**config.mk**
```make
export PLATFORM = ihp-sg13g2
export DESIGN_NAME = button_debouncer
export DESIGN_NICKNAME = d
export VERILOG_FILES = /design/src/rtl/button_debouncer.sv
export SDC_FILE = /design/constraint.sdc
export NUM_CORES = 1
export LEC_CHECK = 0
export ABC_CLOCK_PERIOD_IN_PS = 1450
export BUFFER_PORTS_ARGS = -buffer_cell sg13g2_buf_2
export CAP_MARGIN = 5
export CORE_MARGIN = 20
export CORE_UTILIZATION = 44
export DETAILED_ROUTE_END_ITERATION = 12
export PLACE_DENSITY = 0.73
export SETUP_SLACK_MARGIN = 0.2
export SLEW_MARGIN = 20
export SYNTH_ARGS = -nofsm -noshare
export SYNTH_HDL_FRONTEND = slang
export SYNTH_SLANG_ARGS = --single-unit
```
**constraint.sdc**
```tcl
create_clock -name clk -period 1.45 [get_ports clk]
set_input_delay 0.29 -clock clk [delete_from_list [all_inputs] [get_ports clk]]
set_output_delay 0.29 -clock clk [all_outputs]
set_load 0.01 [all_outputs]
```
**src/rtl/button_debouncer.sv**
```systemverilog
// button_debouncer
//
// Conditions three raw push-button pins (prev, pause, next) for the
// song-selection controller. Each button is synchronised, debounced and turned
// into clean one-cycle press/release pulses. Buttons enabled in REPEAT_MASK
// also emit auto-repeat press pulses while held. All buttons share one clock
// and are otherwise fully independent.
//
// Ports
//   clk          system clock
//   rst          synchronous, active-high reset
//   btn_raw[2:0] asynchronous bouncy pin levels, [0]=prev [1]=pause [2]=next
//   btn_level    debounced level
//   btn_press    one-cycle pulse on debounced rise, OR'd with auto-repeat pulses
//   btn_release  one-cycle pulse on debounced fall
//
// Repeat FSM (one per button)
//   state     | meaning
//   ST_IDLE   | button released, or repeat disabled for this button
//   ST_DELAY  | held; timing the initial delay up to the first repeat
//   ST_REPEAT | held; emitting a repeat pulse every REPEAT_PERIOD cycles

module button_debouncer #(
  parameter int unsigned DEBOUNCE_CYCLES = 2_000_000,
  parameter int unsigned REPEAT_DELAY    = 50_000_000,
  parameter int unsigned REPEAT_PERIOD   = 10_000_000,
  parameter logic [2:0]  REPEAT_MASK     = 3'b101
) (
  input  logic       clk,
  input  logic       rst,
  input  logic [2:0] btn_raw,
  output logic [2:0] btn_level,
  output logic [2:0] btn_press,
  output logic [2:0] btn_release
);

  localparam int unsigned RPT_MAX =
    (REPEAT_DELAY > REPEAT_PERIOD) ? REPEAT_DELAY : REPEAT_PERIOD;

  // Guard the degenerate widths so a 1-bit counter is still declared.
  localparam int DB_W  = (DEBOUNCE_CYCLES > 2) ? $clog2(DEBOUNCE_CYCLES) : 1;
  localparam int TMR_W = (RPT_MAX > 2) ? $clog2(RPT_MAX) : 1;

  localparam logic [DB_W-1:0]  DB_LAST     = DB_W'(DEBOUNCE_CYCLES - 1);
  localparam logic [TMR_W-1:0] DELAY_LAST  = TMR_W'(REPEAT_DELAY - 1);
  localparam logic [TMR_W-1:0] PERIOD_LAST = TMR_W'(REPEAT_PERIOD - 1);
  localparam logic [DB_W-1:0]  DB_SAT      = '1;
  localparam logic [TMR_W-1:0] TMR_SAT     = '1;

  typedef enum logic [1:0] {
    ST_IDLE   = 2'd0,
    ST_DELAY  = 2'd1,
    ST_REPEAT = 2'd2
  } rpt_state_t;

  // Two-flop synchroniser; only sync_s2 is used downstream.
  logic [2:0] sync_s1;
  logic [2:0] sync_s2;

  always_ff @(posedge clk) begin
    if (rst) begin
      sync_s1 <= '0;
      sync_s2 <= '0;
    end else begin
      sync_s1 <= btn_raw;
      sync_s2 <= sync_s1;
    end
  end

  for (genvar i = 0; i < 3; i++) begin : g_btn
    logic [DB_W-1:0]  db_cnt;
    logic             level_q;
    logic             press_q;
    logic             release_q;
    rpt_state_t       state;
    logic [TMR_W-1:0] timer;

    logic differs;
    logic flip;
    logic rise;
    logic fall;
    logic rpt_fire;

    assign differs = sync_s2[i] ^ level_q;
    // The level flips on the DEBOUNCE_CYCLES-th consecutive differing cycle.
    assign flip    = differs && (db_cnt == DB_LAST);
    assign rise    = flip &  sync_s2[i];
    assign fall    = flip & ~sync_s2[i];

    // A debounced fall wins over a repeat that would land on the same cycle.
    assign rpt_fire = ~fall &
                      (((state == ST_DELAY)  && (timer == DELAY_LAST)) ||
                       ((state == ST_REPEAT) && (timer == PERIOD_LAST)));

    // Debounce counter, debounced level and registered edge pulses.
    always_ff @(posedge clk) begin
      if (rst) begin
        db_cnt    <= '0;
        level_q   <= 1'b0;
        press_q   <= 1'b0;
        release_q <= 1'b0;
      end else begin
        if (!differs || flip) begin
          db_cnt <= '0;
        end else if (db_cnt != DB_SAT) begin
          db_cnt <= db_cnt + 1'b1;
        end

        if (flip) begin
          level_q <= sync_s2[i];
        end

        press_q   <= rise | rpt_fire;
        release_q <= fall;
      end
    end

    // Auto-repeat FSM. Masked-off buttons never leave ST_IDLE.
    always_ff @(posedge clk) begin
      if (rst) begin
        state <= ST_IDLE;
        timer <= '0;
      end else if (fall) begin
        state <= ST_IDLE;
        timer <= '0;
      end else begin
        case (state)
          ST_IDLE: begin
            timer <= '0;
            if (rise && REPEAT_MASK[i]) begin
              state <= ST_DELAY;
            end
          end

          ST_DELAY: begin
            if (timer == DELAY_LAST) begin
              timer <= '0;
              state <= ST_REPEAT;
            end else if (timer != TMR_SAT) begin
              timer <= timer + 1'b1;
            end
          end

          ST_REPEAT: begin
            if (timer == PERIOD_LAST) begin
              timer <= '0;
            end else if (timer != TMR_SAT) begin
              timer <= timer + 1'b1;
            end
          end

          default: begin
            state <= ST_IDLE;
            timer <= '0;
          end
        endcase
      end
    end

    assign btn_level[i]   = level_q;
    assign btn_press[i]   = press_q;
    assign btn_release[i] = release_q;
  end

endmodule

```
==> key figures, run 1 <==
Layout
  • Fillers: 1540
  • Share of cells above drive strength 1: 0.2035
  • Multi-input gate area: 6258 sq um
  • P&R area growth vs syn: 31.18%
  • Final nets: 1097
  • Finished Cell Area: 17350 sq um
  • Register area: around 6600 sq um
  • Post-layout util: 0.5903
  • Diodes inserted: 0

Setup path
  • Reg-to-reg endpoint: g_btn[2].timer[5]$_SDFF_PP0_
  • Worst R2R Start: g_btn[2].db_cnt[17]$_SDFFE_PP0P_
  • Crit. End Element: register
  • Flop2flop setup slack: 130 ps
  • Worst reg-to-reg path cell count: 8
  • CP Data Required Time: between 1500 and 2000 ps
  • Worst Path Arrival: between 1500 and 2000 ps
  • CP Max Fanout: 8
  • Crit start category: register
  • Type of the worst setup path: reg2reg

STA
  • Tmin final: 1318 ps
  • Final setup margin: between 100 and 150 ps
  • Worst Tran Pin Value: around 290 ps
  • Slew headroom: 0.8849
  • FMAX: 0.7586 GHz
  • Setup_tns: 0 ps
  • Hold Violations, Final: 0
  • RSZ-0062 raised after global routing: true
  • Final Skew: 7.877 ps
  • Final Cycle Share: 0.9091
  • Max-fanout violation count: 1
  • Setup-failing EPs final: 0
  • Fin. max-slew vios: 0

CTS
  • Maximum buffer depth of the clock tree: 3
  • TritonCTS Buffers: 49
  • Reg clk slew, reported paths: 30 ps
  • Sink Count: about 130
  • CTS root buffer: buf_8
  • CTS H-tree depth: 5
  • CTS tree: built
  • Clock latency on the worst-skew pair: 370 ps
  • Hold buffers post-CTS: 0

Detailed routing
  • Final antenna-violating net count: 0
  • Drt drc: 0
  • Via count: 6354
  • Vias per inst: 5.797
  • Starting DRC count in detailed routing: 391
  • Post-Route WL: 23.07 mm
  • Pre-Repair DR Iteration Count: 4
  • WL per Instance: 21.05 um

Synth
  • Sequential area share after synthesis: 0.4963
  • Synth area leader: dfrbpq_1
  • Synthesized instance count: 791
  • #FFs+latches synth: around 130
  • Post-synthesis cell type count: 32
  • Synth top area share: 0.4963
  • Largest cells by area after synthesis: dfrbpq_1, a21oi_1, xnor2_1
  • Synthesized cell area: 13230 sq um
  • Ys Warns: 1
  • Top_reg_cell synth: dfrbpq_1
  • Mapped Avg Cell Area: 16.72 sq um

Run status
  • Violated checks: max-fanout violations
  • Status: finished, violations left

Floorplan
  • Row count: 45
  • Core Box Area: between 20000 and 30000 sq um
  • Number of I/O pins: 14
  • Die height: between 200 and 250 um
  • Initial core utilization: 0.4500
  • Die X: 213.4 um
  • DIE AREA: 45530 sq um
  • # Taps: 0

Global routing
  • Global-route wire length before repair: 34.87 mm
  • Largest net degree at the start of global routing: 17
  • Metal2 Use GR: 0.1667
  • Total global-route track usage: 0.06394
  • Vias in the first global route: approximately 6000
  • Overflow after GRT: 0
  • Grt Metal4 use: 0.002454
  • Number of antenna violations at the first check in global routing: 0
  • Global Route Metal3 Usage: 0.09501
  • GRT Max-Usage Layer: Metal2

Placed design
  • Placer Congestion: 0.4714
  • Port buffer count: 13
  • DP Area: approximately 14000 sq um
  • Setup WS pre-CTS: 39.67 ps
  • Hpwl dp: 14.81 mm

Min path
  • Hold depth: 2
  • Hold Path Class: in2reg
  • Hold path startpoint: btn_raw[2]
  • Worst Hold Endpoint: sync_s1[2]$_SDFF_PP0_

Power and ir drop
  • Pwr Density: 562.6 nW/um^2
  • Maximum vdd drop: 10590 uV
  • LEAKAGE: 854.4 nW
  • Total power draw: 9.762 mW

Flow run
  • Max-cap violation count: 0
stage by stage:
stage	std cells	hold WS, ps
2_1_floorplan	924	246.4
3_3_place_gp	923	249.1
3_5_place_dp	923	251.1
4_1_cts	1014	48.38
5_1_grt	1096	41.35
6_report	1096	73.48
kinds of logic (layout without fill, tap and decap cells):
family / after synthesis / count (layout) / share of synthesized area
and+or+nand+nor: 378 / 378 / 0.2785
DFF: 134 / 134 / 0.4963
AOI/OAI and AO/OA: 103 / 103 / 0.08106
buffers and inverters: 98 / 270 / 0.05665
xor gates and xnor gates: 68 / 68 / 0.07462
muxes: 9 / 9 / 0.01235
other: 1 / 134 / 0.0005487
state kept, by name, indices dropped and copies added (netlist names):
name	cells
sync_s1	3
g_btn.press_q	3
g_btn.db_cnt	63
sync_s2	3
g_btn.release_q	3
g_btn.state	4
g_btn.level_q	3
g_btn.timer	52
worst max-delay path, stage by stage, from the launching register on:
cell,delay [ps]
dfrbpq_2,190
nand4_1,140
buf_2,110
buf_4,80
or4_1,170
or4_1,200
nand3_1,150
buf_8,130
a21oi_1,40
cell type report:
class                           count  share of cell area
Multi-Input combinational cell    558              0.3607
Sequential cell                   134              0.3819
Inverter                           23            0.007215
Clock inverter                      6            0.001882
Timing Repair Buffer              192              0.1056
Clock buffer                       49             0.08669
Tie cell                          134             0.05605
layer usage:
metal   vias to the layer above  share of wire  routed length (um)
Metal3                      170           0.39                8988
Metal2                     2806           0.57               13090
Metal5                        -        0.00030                   7
Metal4                        2          0.043                 981
Metal1                     3376              -                   -
cell usage in the layout, fill, tap and decap left out, types with 17 or more instances in the layout:
cell type  netlist  routed
inv_1           23      29
buf_1           61     122
xor2_1          29      29
dfrbpq_1       134     100
and2_1          18      18
nor2_1          60      48
buf_8            3      46
xnor2_1         39      39
a221oi_1        20      20
buf_2            9      40
tiehi            1     134
nand2_1         48      41
buf_16           0      17
and4_1          29      22
nand3_1         45      45
dfrbpq_2         0      34
nor4_2           4      17
a21oi_1         67      55
nand4_1         37      37
nor2b_1         23      22
nor3_1          36      28
how the worst max path moves through the flow:
stage                                                 from                          endpoint  slack (ps)  cells after the start
after floorplan               g_btn[2].timer[0]$_SDFF_PP0_     g_btn[2].timer[13]$_SDFF_PP0_         110                      8
after global placement    g_btn[2].db_cnt[17]$_SDFFE_PP0P_  g_btn[2].db_cnt[16]$_SDFFE_PP0P_          90                      6
after detailed placement      g_btn[0].timer[0]$_SDFF_PP0_     g_btn[0].timer[19]$_SDFF_PP0_          40                      7
after CTS                    g_btn[2].timer[11]$_SDFF_PP0_     g_btn[2].timer[10]$_SDFF_PP0_         190                      6
after global routing      g_btn[2].db_cnt[17]$_SDFFE_PP0P_      g_btn[2].timer[1]$_SDFF_PP0_          40                      8
final                     g_btn[2].db_cnt[17]$_SDFFE_PP0P_      g_btn[2].timer[5]$_SDFF_PP0_         130                      8
cells in the mapped netlist, types with 15 or more instances:
| library cell | n |
|---|---|
| xnor2_1 | 39 |
| nand3_1 | 45 |
| inv_1 | 23 |
| nor2b_1 | 23 |
| nand4_1 | 37 |
| nor2_1 | 60 |
| xor2_1 | 29 |
| and4_1 | 29 |
| and2_1 | 18 |
| buf_1 | 61 |
| and3_1 | 15 |
| a21oi_1 | 67 |
| nor4_1 | 28 |
| dfrbpq_1 | 134 |
| a221oi_1 | 20 |
| nand2_1 | 48 |
| nor3_1 | 36 |
timing repair:
item	in CTS	in global routing
pin swaps	20	75
cloned	0	0
endpoints found under the setup margin	111	120
gates resized for setup	37	110
setup buffers	36	82
power by group:
group | internal [mW] | switching (mW) | total [mW]
clock | 3.28 | 1.35 | 4.63
sequential | 5.02 | 0.00367 | 5.03
combinational | 0.0329 | 0.0749 | 0.108
total | 8.33 | 1.43 | 9.76
Power figures use the tool's default switching activity.
==> inputs of run 2 (changes only) <==
--- a/config.mk
+++ b/config.mk
@@ -9,9 +9,9 @@
 export BUFFER_PORTS_ARGS = -buffer_cell sg13g2_buf_2
 export CAP_MARGIN = 5
 export CORE_MARGIN = 20
-export CORE_UTILIZATION = 44
+export CORE_UTILIZATION = 55
 export DETAILED_ROUTE_END_ITERATION = 12
-export PLACE_DENSITY = 0.73
+export PLACE_DENSITY = 0.87
 export SETUP_SLACK_MARGIN = 0.2
 export SLEW_MARGIN = 20
 export SYNTH_ARGS = -nofsm -noshare
==> constraint.sdc (replaced) <==
create_clock -name clk -period 1.45 [get_ports clk]
set_input_delay 0.29 -clock clk [delete_from_list [all_inputs] [get_ports clk]]
set_output_delay 0.29 -clock clk [all_outputs]
set_load 0.05 [all_outputs]
==> run 2 against run 1 <==
Critical path type unchanged. Global-route usage grew 1.5 points. Largest power group unchanged. Non-clock buffer count is 6 lower. Critical path depth rose by 2. Flip-flop and latch count unchanged. Utilization up 16 points. Clock power is essentially flat. First-iteration DRC count grew 90%. Register-to-register slack worse by 70 ps. Largest cell class unchanged. The flow still finishes with violations (max-fanout violations).
==> key figures, run 2 (same netlist as run 1, synthesis figures left out) <==
Global routing
  • Grt Metal4 use: 0 (-0.002454)
  • Largest net degree at the start of global routing: 17 (unchanged)
  • Number of antenna violations at the first check in global routing: 0 (unchanged)
  • GRT Max-Usage Layer: Metal2
  • Global Route Metal3 Usage: 0.1158 (+0.02077)
  • Total global-route track usage: 0.07914 (+0.01521)
  • Metal2 Use GR: 0.2120 (+0.04522)
  • Overflow after GRT: 0 (unchanged)
  • Vias in the first global route: 5972 (-0.68%)
  • Global-route wire length before repair: 36.56 mm (+4.9%)

CTS
  • TritonCTS Buffers: 49 (unchanged)
  • CTS root buffer: buf_8
  • Maximum buffer depth of the clock tree: 3 (unchanged)
  • Sink Count: 134 (unchanged)
  • Clock latency on the worst-skew pair: 370 ps (about the same)
  • CTS H-tree depth: 5 (unchanged)
  • Reg clk slew, reported paths: 20 ps (about the same)
  • CTS tree: built

Floorplan
  • Core Box Area: 23370 sq um (-20%)
  • Number of I/O pins: 14 (unchanged)
  • Die height: 195.1 um (-8.6%)
  • DIE AREA: 38050 sq um (-16%)
  • Initial core utilization: 0.5660 (+0.1160)
  • Die X: 195.1 um (-8.6%)
  • # Taps: 0 (unchanged)
  • Row count: 40 (-11%)

STA
  • Hold WS: 78.35 ps (+4.868 ps)
  • Worst Tran Pin Value: 324.6 ps (+35.94 ps)
  • Tmin final: 1389 ps (+70.96 ps)
  • Final Skew: 12.29 ps (+4.415 ps)
  • Slew headroom: 0.8706 (-0.01433)
  • Setup_tns: 0 ps (unchanged)
  • Hold Violations, Final: 0 (unchanged)
  • Fin. max-slew vios: 0 (unchanged)
  • FMAX: 0.7199 GHz (-5.1%)
  • Setup-failing EPs final: 0 (unchanged)
  • RSZ-0062 raised after global routing: true
  • Max-fanout violation count: 1 (unchanged)
  • Final Cycle Share: 0.9580 (+0.04894)

Layout
  • Most frequent cells in the layout: tiehi, buf_1, dfrbpq_1
  • Commonest non-fill, non-tap cell in the layout: tiehi
  • Number of flip-flops in the largest register: 63 (unchanged)
  • P&R area growth vs syn: 32.61%
  • Finished Cell Area: 17540 sq um (+1.1%)
  • Most flops, register: g_btn.db_cnt
  • Biggest registers after layout: g_btn.db_cnt: 63 flops, g_btn.timer: 52 flops, g_btn.state: 4 flops
  • Diodes inserted: 0 (unchanged)
  • Final nets: 1091 (-0.55%)
  • Share of cells above drive strength 1: 0.2385 (+0.03506)

Placed design
  • DP Area: 14170 sq um (-0.45%)
  • Hpwl dp: 15.03 mm (+1.5%)
  • Placer Congestion: 0.4816 (+2.2%)
  • Port buffer count: 13 (unchanged)

Detailed routing
  • WL per Instance: 26.16 um (+24%)
  • Post-Route WL: 28.51 mm (+24%)
  • Pre-Repair DR Iteration Count: 5 (+1)
  • Via count: 7155 (+13%)
  • Starting DRC count in detailed routing: 744 (+90%)
  • Vias per inst: 6.564 (+13%)
  • Final antenna-violating net count: 0 (unchanged)
  • Drt drc: 0 (unchanged)

Setup path
  • Crit start category: register
  • CP Max Fanout: 3 (-5)
  • Worst Path Arrival: 1640 ps (+80 ps)
  • Crit. End Element: register
  • CP Data Required Time: 1700 ps (about the same)
  • Type of the worst setup path: reg2reg
  • Flop2flop setup slack: 60 ps (-70 ps)

Power and ir drop
  • LEAKAGE: 506.8 nW (-41%)
  • Maximum vdd drop: 18700 uV (+77%)
  • Pwr Density: 558.5 nW/um^2 (-0.72%)
  • Total power draw: 9.797 mW (+0.36%)

Run status
  • Status: finished, violations left
  • Violated checks: max-fanout violations

Min path
  • Hold Path Class: in2reg

Flow run
  • Max-cap violation count: 0 (unchanged)
-- run 2: changes by cell type in the layout (fill, tap and decap cells not counted), moves of 4 or more --
| cell | before | now |
|---|---|---|
| dfrbpq_1 | 100 | 81 |
| dfrbpq_2 | 34 | 53 |
| a21oi_1 | 55 | 44 |
| a21oi_2 | 12 | 23 |
| buf_1 | 122 | 113 |
| buf_8 | 46 | 50 |
-- run 2: power breakdown --
group          total (mW)  internal [mW]  switching (mW)
clock network        4.66           3.28            1.38
logic               0.111         0.0279          0.0831
registers            5.03           5.03         0.00371
total                9.80           8.33            1.46
-- run 2: layout make-up --
cell class,count,area (sq um)
Sequential cell,134,6661
Multi-Input combinational cell,558,6356
Fill cell,871,5830
Timing Repair Buffer,186,1889
Clock buffer,49,1504
Tie cell,134,972.5
Inverter,23,125.2
Clock inverter,6,32.66
-- run 2: critical path: stages (launching register included) --
cell	delay, ps
dfrbpq_1	220
nand4_1	190
nor3_2	160
buf_2	130
buf_2	80
nand3_1	130
buf_1	110
buf_1	70
buf_1	70
nand2_2	50
a21oi_2	60
-- run 2: path summary, 6_finish.rpt --
path                                                     from                            end  cells after the start
worst max-delay path            g_btn[0].timer[11]$_SDFF_PP0_  g_btn[0].timer[16]$_SDFF_PP0_                     10
worst min-delay path                               btn_raw[1]          sync_s1[1]$_SDFF_PP0_                      2
worst max register to register  g_btn[0].timer[11]$_SDFF_PP0_  g_btn[0].timer[16]$_SDFF_PP0_                     10
worst min register to register          sync_s1[2]$_SDFF_PP0_          sync_s2[2]$_SDFF_PP0_                      1
-- run 2: stage by stage --
stage / instances / setup WS [ps] / utilization
after floorplan: 924 / 112.2 / -
after global placement: 915 / 83.25 / 0.6061
after detailed placement: 915 / 59.98 / 0.6061
after CTS: 1001 / 185.2 / 0.6927
after global routing: 1090 / -15.60 / 0.7505
final: 1090 / 60.84 / 0.7505
-- run 2: repair_timing --
action | in CTS | in global routing
setup buffers | 31 | 89
resized for setup | 57 | 136
pin swaps | 24 | 88
hold buffers | 0 | 0
endpoints found under the setup margin | 109 | 121
-- run 2: metal layers --
layer	up-vias	routed length (um)
Metal4	22	2452
Metal5	-	96
Metal2	3292	15590
Metal1	3365	-
Metal3	476	10370
